--- src/rtl/wb_arbiter_if.sv ---
// wb_arbiter_if: bundles the two write-back requesters and the register-file
// write port of wb_arbiter. The master modport is the requester/register-file
// side, the slave modport is the arbiter itself.
interface wb_arbiter_if #(
    parameter int addr_width = 5,
    parameter int data_width = 32
);
    logic                  a_valid;
    logic [addr_width-1:0] a_addr;
    logic [data_width-1:0] a_data;
    logic                  a_ready;
    logic                  b_valid;
    logic [addr_width-1:0] b_addr;
    logic [data_width-1:0] b_data;
    logic                  b_ready;
    logic [addr_width-1:0] wr_addr;
    logic [data_width-1:0] wr_data;
    logic                  wr_back_en;
    logic [7:0]            x0_drops;

    modport master (
        output a_valid, a_addr, a_data,
        output b_valid, b_addr, b_data,
        input  a_ready, b_ready,
        input  wr_addr, wr_data, wr_back_en, x0_drops
    );

    modport slave (
        input  a_valid, a_addr, a_data,
        input  b_valid, b_addr, b_data,
        output a_ready, b_ready,
        output wr_addr, wr_data, wr_back_en, x0_drops
    );
endinterface

--- src/rtl/wb_arbiter.sv ---
// wb_arbiter: two-requester write-back arbiter (A = ALU, B = load unit) in
// front of a single register-file write port. Grants are combinational, the
// accepted write appears on the write port one cycle later. Writes to
// register 0 are accepted but discarded and counted in a saturating counter.
// Configuration macro WB_ARB_RR_EN: defined -> ties resolved round-robin
// against last_grant; undefined -> B always wins ties.
module wb_arbiter #(
    parameter int addr_width = 5,
    parameter int data_width = 32
) (
    input  logic         clk,
    input  logic         rst,
    wb_arbiter_if.slave  bus
);
    typedef enum logic [1:0] {
        IDLE = 2'd0,
        WR_A = 2'd1,
        WR_B = 2'd2
    } state_t;

    localparam logic LG_A = 1'b0;
    localparam logic LG_B = 1'b1;

    state_t                r_state;
    state_t                w_next_state;
    logic                  r_last_grant;
    logic [addr_width-1:0] r_wr_addr;
    logic [data_width-1:0] r_wr_data;
    logic [7:0]            r_x0_drops;

    logic                  w_tie_a_wins;
    logic                  w_grant_a;
    logic                  w_grant_b;
    logic                  w_xfer;
    logic [addr_width-1:0] w_xfer_addr;
    logic [data_width-1:0] w_xfer_data;
    logic                  w_xfer_x0;

    // Counter increment that sticks at all-ones instead of wrapping.
    function automatic logic [7:0] sat_inc8(input logic [7:0] v);
        if (v == 8'hFF) begin
            return 8'hFF;
        end else begin
            return v + 8'd1;
        end
    endfunction

`ifdef WB_ARB_RR_EN
    // Round-robin: on a tie the requester that did not win last time goes.
    assign w_tie_a_wins = (r_last_grant == LG_B);
`else
    // Fixed priority: the load unit always wins a tie. last_grant is still
    // tracked so both builds keep the same state, it just never decides here.
    assign w_tie_a_wins = r_last_grant & 1'b0;
`endif

    // Grant selection; nobody is granted while reset is asserted.
    always_comb begin
        w_grant_a = 1'b0;
        w_grant_b = 1'b0;
        if (rst) begin
            w_grant_a = 1'b0;
            w_grant_b = 1'b0;
        end else if (bus.a_valid && bus.b_valid) begin
            if (w_tie_a_wins) begin
                w_grant_a = 1'b1;
            end else begin
                w_grant_b = 1'b1;
            end
        end else if (bus.a_valid) begin
            w_grant_a = 1'b1;
        end else if (bus.b_valid) begin
            w_grant_b = 1'b1;
        end else begin
            w_grant_a = 1'b0;
            w_grant_b = 1'b0;
        end
    end

    // Mux the granted requester's payload and classify the transfer.
    always_comb begin
        w_xfer      = w_grant_a | w_grant_b;
        w_xfer_addr = '0;
        w_xfer_data = '0;
        if (w_grant_a) begin
            w_xfer_addr = bus.a_addr;
            w_xfer_data = bus.a_data;
        end else if (w_grant_b) begin
            w_xfer_addr = bus.b_addr;
            w_xfer_data = bus.b_data;
        end else begin
            w_xfer_addr = '0;
            w_xfer_data = '0;
        end
        w_xfer_x0 = w_xfer && (w_xfer_addr == '0);
    end

    // Next state: which requester (if any) issued a real write this cycle.
    always_comb begin
        w_next_state = IDLE;
        case (1'b1)
            (w_grant_a && !w_xfer_x0): w_next_state = WR_A;
            (w_grant_b && !w_xfer_x0): w_next_state = WR_B;
            default:                   w_next_state = IDLE;
        endcase
    end

    // FSM state register.
    always_ff @(posedge clk) begin
        if (rst) begin
            r_state <= IDLE;
        end else begin
            r_state <= w_next_state;
        end
    end

    // Write-port payload, arbitration pointer and register-0 drop counter.
    always_ff @(posedge clk) begin
        if (rst) begin
            r_wr_addr    <= '0;
            r_wr_data    <= '0;
            r_x0_drops   <= 8'd0;
            r_last_grant <= LG_B;
        end else begin
            if (w_xfer) begin
                r_last_grant <= w_grant_a ? LG_A : LG_B;
            end else begin
                r_last_grant <= r_last_grant;
            end
            if (w_xfer_x0) begin
                r_x0_drops <= sat_inc8(r_x0_drops);
            end else begin
                r_x0_drops <= r_x0_drops;
            end
            // Dropped and idle cycles leave the last real write on the port.
            if (w_xfer && !w_xfer_x0) begin
                r_wr_addr <= w_xfer_addr;
                r_wr_data <= w_xfer_data;
            end else begin
                r_wr_addr <= r_wr_addr;
                r_wr_data <= r_wr_data;
            end
        end
    end

    assign bus.a_ready    = w_grant_a;
    assign bus.b_ready    = w_grant_b;
    assign bus.wr_addr    = r_wr_addr;
    assign bus.wr_data    = r_wr_data;
    assign bus.x0_drops   = r_x0_drops;
    assign bus.wr_back_en = (r_state != IDLE);
endmodule

--- src/flat_wrapper.sv ---
// flat-port wrapper written by rule: the top's interface ports become plain ports
module wb_arbiter_flat 
#(
    parameter int addr_width = 5,
    parameter int data_width = 32
)
  (clk, rst, bus_a_valid, bus_a_addr, bus_a_data, bus_b_valid, bus_b_addr, bus_b_data, bus_a_ready, bus_b_ready, bus_wr_addr, bus_wr_data, bus_wr_back_en, bus_x0_drops);
  wb_arbiter_if #(.addr_width(addr_width), .data_width(data_width)) bus_i ();
  input  logic clk;
  input  logic rst;
  input wire logic [$bits(bus_i.a_valid)-1:0] bus_a_valid;
  input wire logic [$bits(bus_i.a_addr)-1:0] bus_a_addr;
  input wire logic [$bits(bus_i.a_data)-1:0] bus_a_data;
  input wire logic [$bits(bus_i.b_valid)-1:0] bus_b_valid;
  input wire logic [$bits(bus_i.b_addr)-1:0] bus_b_addr;
  input wire logic [$bits(bus_i.b_data)-1:0] bus_b_data;
  output wire logic [$bits(bus_i.a_ready)-1:0] bus_a_ready;
  output wire logic [$bits(bus_i.b_ready)-1:0] bus_b_ready;
  output wire logic [$bits(bus_i.wr_addr)-1:0] bus_wr_addr;
  output wire logic [$bits(bus_i.wr_data)-1:0] bus_wr_data;
  output wire logic [$bits(bus_i.wr_back_en)-1:0] bus_wr_back_en;
  output wire logic [$bits(bus_i.x0_drops)-1:0] bus_x0_drops;
  assign bus_i.a_valid = bus_a_valid;
  assign bus_i.a_addr = bus_a_addr;
  assign bus_i.a_data = bus_a_data;
  assign bus_i.b_valid = bus_b_valid;
  assign bus_i.b_addr = bus_b_addr;
  assign bus_i.b_data = bus_b_data;
  assign bus_a_ready = bus_i.a_ready;
  assign bus_b_ready = bus_i.b_ready;
  assign bus_wr_addr = bus_i.wr_addr;
  assign bus_wr_data = bus_i.wr_data;
  assign bus_wr_back_en = bus_i.wr_back_en;
  assign bus_x0_drops = bus_i.x0_drops;
  wb_arbiter #(.addr_width(addr_width), .data_width(data_width)) u_core (.clk(clk), .rst(rst), .bus(bus_i));
endmodule
--- config.mk ---
export PLATFORM = asap7
export DESIGN_NAME = wb_arbiter_flat
export DESIGN_NICKNAME = d
export VERILOG_FILES = /design/src/rtl/wb_arbiter_if.sv /design/src/rtl/wb_arbiter.sv /design/src/flat_wrapper.sv
export SDC_FILE = /design/constraint.sdc
export NUM_CORES = 1
export LEC_CHECK = 0
export BUFFER_PORTS_ARGS = -buffer_cell BUFx2_ASAP7_75t_R
export CELL_PAD_IN_SITES_DETAIL_PLACEMENT = 2
export CELL_PAD_IN_SITES_GLOBAL_PLACEMENT = 2
export CORE_UTILIZATION = 33
export CORNER = BC
export DETAILED_ROUTE_END_ITERATION = 8
export PLACE_DENSITY_LB_ADDON = 0.1
export RECOVER_POWER = 50
export SLEW_MARGIN = 25
export SYNTH_ARGS = -nofsm -noshare
export SYNTH_HDL_FRONTEND = slang
export SYNTH_SLANG_ARGS = --single-unit
--- constraint.sdc ---
# times in ps, capacitances in fF
create_clock -name clk -period 320 [get_ports clk]
set_input_delay 80 -clock clk [delete_from_list [all_inputs] [get_ports clk]]
set_output_delay 80 -clock clk [all_outputs]
set_load 10 [all_outputs]
[Yosys cells after proc, flatten, opt, wreduce, memory -nomap -nowiden]
Index checks and enable logic that the tools add are counted.
Operators by class
  $add $sub $neg: 1
  $mul: 0
  div/mod/pow operators: 0
  magnitude comparators: 0
  equality and inequality tests: 1
  shift operators: 0
  muxes and demuxes: 14
  bitwise logic cells: 1
  reduce and logical (&&, ||, !) cells: 9
Operators by type and width (count)
  $mux W32: 2
  $mux W5: 2
  $add A8 B1 Y8 const B: 1
  $eq A8 B8 Y1 const B: 1
  $mux W1: 8
  $mux W8: 1
  $logic_and A1 B1 Y1: 5
  $logic_not A5 Y1: 1
  $mux W2: 1
  $reduce_bool A2 Y1: 1
  $reduce_or A2 Y1: 1
  $logic_not A1 Y1: 1
  $or A1 B1 Y1: 1
Storage, ports and cells
  register bits after elaboration: 47
  latch bits: 0
  bits in writable memories: 0
  bits in read-only memories: 0
  input bits: 78
  output and inout port bits: 48
  logic and storage cells: 31
  memories: 0

[Logic depth before layout (Yosys ltp)]
Gate-level depths: netlist of the first run.
  word-level depth: 12
  gate-level depth with buffers: 8
  depth with buffers taken out: 5

[Worst setup path after synthesis of the first run]
No wires, ideal clock.
  kind: input to output
  start: in rst
  end: out bus_a_ready
  arrival: 173.0 ps
  data required time: 240.0 ps
  setup slack: 67.0 ps
  stages: 3
  path buffers: 1
  cell sequence: BUFx2 -> INVx1 -> AND3x1
On the way
  cells in the longest elaborated chain, start to end: 1
RTL lines
  from (decl): line flat_wrapper.sv:10  | input logic rst;
  $mux W1: line wb_arbiter.sv:61  | if (rst) begin
  to (decl): line flat_wrapper.sv:17  | output wire logic [$bits(bus_i.a_ready)-1:0] bus_a_ready;
Every way passes these cells.

[Worst setup path after layout of the first run]
  start: in bus_b_valid
  end: out bus_a_ready
On the way
  cells in the longest elaborated chain, start to end: 3
RTL lines
  from (decl): line flat_wrapper.sv:14  | input wire logic [$bits(bus_i.b_valid)-1:0] bus_b_valid;
  $logic_and A1 B1 Y1: line wb_arbiter.sv:64  | end else if (bus.a_valid && bus.b_valid) begin
  $mux W1: line wb_arbiter.sv:64
  $mux W1: line wb_arbiter.sv:61
Every way passes these cells.

==> results of run 1 <==
synthesized netlist by cell type (all sizes together):
master | count | share of area [%]
AND2 | 6 | 1.3
AND3 | 2 | 0.44
AND4 | 35 | 8.9
AND5 | 2 | 0.58
AO21 | 4 | 0.88
AO22 | 1 | 0.36
AO31 | 1 | 0.58
AOI21 | 8 | 2.3
AOI211 | 32 | 14
AOI22 | 32 | 12
AOI221 | 2 | 1.0
BUF | 30 | 6.7
DFFHQN | 47 | 34
INV | 50 | 5.5
NAND2 | 12 | 2.6
NOR2 | 2 | 0.44
NOR3 | 2 | 0.80
OA21 | 6 | 1.5
OA211 | 2 | 0.58
OA221 | 2 | 1.2
OR2 | 1 | 0.22
OR3 | 6 | 1.3
OR4 | 8 | 2.0
OR5 | 2 | 0.58
sequential cells by signal (all words and copies together), names as in the netlist:
register and flops:
u_core.r_state 2, u_core.bus.wr_addr 5, u_core.bus.wr_data 32, u_core.bus.x0_drops 8
metrics by stage:
step	util, %	instance area, sq um
2_1_floorplan	-	40.0
3_3_place_gp	42.1	49.8
3_5_place_dp	42.1	49.8
4_1_cts	42.8	50.7
5_1_grt	42.8	50.7
6_report	42.8	50.7
routing by layer:
| layer | share of wire, % | global-route usage (%) | wire length, um |
|---|---|---|---|
| M2 | 37 | 16.3 | 397 |
| M3 | 47 | 15.6 | 500 |
| M4 | 10 | 3.97 | 109 |
| M5 | 6.1 | 2.69 | 65 |
| M6 | 0 | 0 | 0 |
| M7 | 0 | 0 | 0 |
kinds of logic (layout without fill, tap and decap cells):
group           after synthesis  after routing  share of synthesized area, %
compound gates               90             90                          34.1
buf+inv                      80            195                          12.3
simple gates                 78             78                          19.3
flops                        47             47                          34.3
area by class of cell:
type / instances / area share, %
tap: 80 / 4.60
timing repair buffer: 137 / 20.1
clock buffer: 8 / 1.75
multi-input combinational: 168 / 42.1
sequential: 47 / 27.0
inverter: 50 / 4.34
power breakdown:
| part | switching [mW] | internal [mW] |
|---|---|---|
| clock | 0.0723 | 0.0667 |
| sequential | 0.0114 | 0.247 |
| combinational | 0.153 | 0.0780 |
| total | 0.236 | 0.391 |
how the worst max path moves through the flow:
stage                           start           endpoint  slack, ps  cells past startpoint
after floorplan                   rst        bus_a_ready         67                      3
after global placement    bus_b_valid  u_core.r_state[1]         39                      7
after detailed placement  bus_b_valid  u_core.r_state[1]         34                      7
after CTS                 bus_b_valid        bus_a_ready         59                      4
after global routing      bus_b_valid        bus_a_ready         55                      4
final                     bus_b_valid        bus_a_ready         61                      4
worst reg2reg max path: stages (launching register included):
cell and delay, ps:
DFFHQNx1 52, OR5x1 33, NOR3x1 19, AO22x2 29, OR3x1 27, OA221x2 29
==> impl_metrics.ini, run 1 <==
[finish]
nets = 487
diodes = 0
drive_gt1_share_pct = 40.2
layout_commonest_cell = BUFx2
mostFrequentLayoutCells = BUFx2, INVx1, DFFHQNx1
regArea_sq_um = 13.7
area_growth_pct = 26.8
instances_no_fill = 490
nFillCells = 798
multi_input_area_sq_um = 21.4

[global_routing]
grt_pass1_vias = 3471
grt-ovfl-total = 0
grt_pass1_wl_mm = 1.69
grt_max_degree = 35
track_usage_pct = 7.88

[timing]
finalCritPeriodShare_pct = 81.1
period_needed_ps = 259
fin_worst_skew_ps = 2.07
fmax_mhz = 3850
whs_ps = 45.9
finalHoldViolCount = 0
worst_pin_slew_ps = 117
slew_violations = 0
grt_setup_unrepaired = no
finalWorstSetupSlack_ps = 60.6
max_slew_margin_pct = 63.3
fin_tns_setup_ps = 0
final-setup-viol-count = 0

[clocking]
path_clk_slew_ps = 19
cts_resized = 0
htreeDepth = 2
clk_latency_ps = 43
cts_max_path_buffers = 2
cts_setup_buffers = 0
postCtsHoldBufs = 0
clock-sinks = 47
cts_root_buffer = BUFx4
tritoncts.num_buffers = 5
cts_tree = done

[die]
initial_core_util_pct = 33.8
dieWidth_um = 13.0
core-area_sq_um = 118
die_h_um = 13.0
dieArea_sq_um = 169
io_pins = 126
fp-row-count = 40

[setup_path]
cpPeakStageDelay_ps = 31
critPathKind = input port to output port
cp_slowest_cell = BUFx2
worstPathArrival_ps = 179
rr_worst_depth = 5
start_kind = input port
worst-path-buf-inv = 3
path_cells = BUFx2, INVx2, AND3x1, BUFx2
crit_fanout = 18
rr_endpoint = u_core.bus.x0_drops[5]
rr_startpoint = u_core.bus.x0_drops[3]
cp_common_cell = BUFx2
path_delay_family = buffers and inverters
crit_path_end_kind = output port
cp.required_ps = 240
ff2ff_setup_slack_ps = 132

[synthesis]
synth-seq-area-share_pct = 34.3
yosysWarningCount = 1
synth_nets = 373
ys_ff_latch = 47
syn-cell-area_sq_um = 40.0
yosys.cell_types.count = 29
avgSynthCellArea_sq_um = 0.135
netlist_instances = 295

[place]
dp.cells = 482
dp_slack_ps = 34.4
hpwlAfterDp_um = 825
gp_congestion = 0.514
io_buffers = 125

[job]
maxCapViolations = 0

[min_path]
holdPathStages = 1
hold_path_class = flop to flop
hold_end = u_core.bus.x0_drops[4]
min_from = u_core.bus.x0_drops[4]

[drt]
drt_first_pass_iters = 2
via_count = 3321
drt-total-wl_mm = 1.07
drc = 0
drt_iter0_markers = 86
wl_per_cell_um = 2.19
vias_per_cell = 6.78
antenna_left = 0

[power]
powerDensity_nw_per_um2 = 12400
p_leak_nw = 26.8
p_total_mw = 0.628
irDropWorstVdd_mv = 3.30

[outcome]
status = complete, no violations
Power figures use the tool's default switching activity.
==> inputs of run 2 (changes only) <==
--- a/config.mk
+++ b/config.mk
@@ -8,7 +8,7 @@
 export BUFFER_PORTS_ARGS = -buffer_cell BUFx2_ASAP7_75t_R
 export CELL_PAD_IN_SITES_DETAIL_PLACEMENT = 2
 export CELL_PAD_IN_SITES_GLOBAL_PLACEMENT = 2
-export CORE_UTILIZATION = 33
+export CORE_UTILIZATION = 31
 export CORNER = BC
 export DETAILED_ROUTE_END_ITERATION = 8
 export PLACE_DENSITY_LB_ADDON = 0.1
==> constraint.sdc (replaced) <==
# times in ps, capacitances in fF
create_clock -name clk -period 245 [get_ports clk]
set_input_delay 61.25 -clock clk [delete_from_list [all_inputs] [get_ports clk]]
set_output_delay 61.25 -clock clk [all_outputs]
set_load 10 [all_outputs]
==> run 2 against run 1 <==
  * Combinational power up 33%
  * Sequential share of layout area is 0.36 points lower
  * Sequential cell count is the same
  * Critical endpoint unchanged
  * Largest cell class unchanged
  * Largest power group unchanged
==> impl_metrics.ini, run 2 (synthesis results as in run 1) <==
[outcome]
status = complete, no violations

[timing]
fin_worst_skew_ps = 1.47
final-setup-viol-count = 0
period_needed_ps = 234
finalHoldViolCount = 0
finalCritPeriodShare_pct = 95.4
grt_setup_unrepaired = no
fmax_mhz = 4280
finalWorstSetupSlack_ps = 11.3
worst_pin_slew_ps = 93.1
slew_violations = 0
max_slew_margin_pct = 70.9
fin_tns_setup_ps = 0

[global_routing]
grt_max_degree = 35
use_m3_pct = 14.5
grt_pass1_vias = 3466
grt_pass1_wl_mm = 1.70
grt-ovfl-total = 0
grtUsagem4_pct = 3.51
busiest_layer = M2
global_route.usage.m2_pct = 15.4
track_usage_pct = 7.45

[clocking]
cts_max_path_buffers = 2
clk_latency_ps = 44
cts_tree = done
tritoncts.num_buffers = 5
postCtsHoldBufs = 0
clock-sinks = 47
cts_setup_buffers = 0
path_clk_slew_ps = 21
cts_resized = 0
htreeDepth = 2
cts_root_buffer = BUFx4

[finish]
area_growth_pct = 28.5
nets = 492
largest_reg_flops = 32
multi_input_area_sq_um = 21.3
nFillCells = 813
mostFrequentLayoutCells = BUFx2, INVx1, DFFHQNx1
diodes = 0
layout_commonest_cell = BUFx2
drive_gt1_share_pct = 40.5
regArea_sq_um = 13.7

[setup_path]
cp_common_cell = BUFx2
path_delay_family = buffers and inverters
rr_worst_depth = 5
crit_path_end_kind = output port
cp.required_ps = 184
crit_fanout = 11
path_cells = BUFx2, BUFx6f, INVx1, AND3x1, BUFx2
ff2ff_setup_slack_ps = 52
crit_cells = 5
rr_startpoint = u_core.bus.x0_drops[3]
start_kind = input port
cp_slowest_cell = BUFx2
worst-path-buf-inv = 4
worstPathArrival_ps = 172
critPathKind = input port to output port
rr_endpoint = u_core.bus.x0_drops[5]
cpPeakStageDelay_ps = 28

[power]
irDropWorstVdd_mv = 5.35
p_leak_nw = 27.4
powerDensity_nw_per_um2 = 15800

[drt]
drc = 0
drt_iter0_markers = 39
wl_per_cell_um = 2.18
via_count = 3293
drt-total-wl_mm = 1.08
drt_first_pass_iters = 2
antenna_left = 0
vias_per_cell = 6.63

[die]
dieArea_sq_um = 178
io_pins = 126
dieWidth_um = 13.4
initial_core_util_pct = 32.0
fp-row-count = 41
core-area_sq_um = 125
die_h_um = 13.4

[place]
io_buffers = 125
hpwlAfterDp_um = 842
gp_congestion = 0.519
dp_slack_ps = 4.23

[min_path]
hold_path_class = input port to flop
holdPathStages = 3
min_from = bus_b_data[7]
hold_end = u_core.bus.wr_data[7]

[job]
maxCapViolations = 0
==> run 2: worst max-delay path by stage <==
stage	startpoint	to	slack (ps)
2_1_floorplan	rst	bus_a_ready	30
3_3_place_gp	bus_b_valid	u_core.r_state[1]	8
3_5_place_dp	bus_b_valid	u_core.r_state[0]	4
4_1_cts	bus_b_valid	bus_a_ready	14
5_1_grt	bus_b_valid	bus_a_ready	7
6_report	bus_b_valid	bus_a_ready	11
==> run 2: through the flow <==
step / power (mW) / utilization (%) / instance area [sq um] / hold slack, ps / std cells
6_report: 0.813 / 41.1 / 51.4 / 32.8 / 497
2_1_floorplan: 0.581 / - / 40.0 / 43.4 / 295
4_1_cts: 0.822 / 41.2 / 51.5 / 32.0 / 497
3_5_place_dp: 0.659 / 40.6 / 50.7 / 45.1 / 489
3_3_place_gp: 0.657 / 40.6 / 50.7 / 46.2 / 489
5_1_grt: 0.838 / 41.1 / 51.4 / 32.4 / 497
==> run 2: worst min-delay path: cells and delay by family <==
kind	cells	cell delay, ps
compound gates	2	18
buf+inv	1	11
==> run 2: final cells by class <==
cell class	instances	area share, %
Sequential cell	47	26.7
Inverter	50	4.26
Multi-Input combinational cell	168	41.6
Tap cell	82	4.66
Timing Repair Buffer	142	21.3
Clock buffer	8	1.59
==> run 2: power by group <==
group / leakage [nW] / total, mW / internal (mW) / switching, mW
Sequential: 7.59 / 0.337 / 0.322 / 0.0146
Combinational: 19.2 / 0.307 / 0.107 / 0.201
Clock: 0.598 / 0.169 / 0.0740 / 0.0948
Total: 27.4 / 0.813 / 0.502 / 0.310
==> run 2: routing by layer <==
| layer | up-vias | wire length [um] |
|---|---|---|
| M1 | 1316 | - |
| M2 | 1729 | 420 |
| M3 | 173 | 498 |
| M4 | 73 | 87 |
| M5 | 2 | 76 |
| M6 | 0 | 0 |
| M7 | - | 0 |
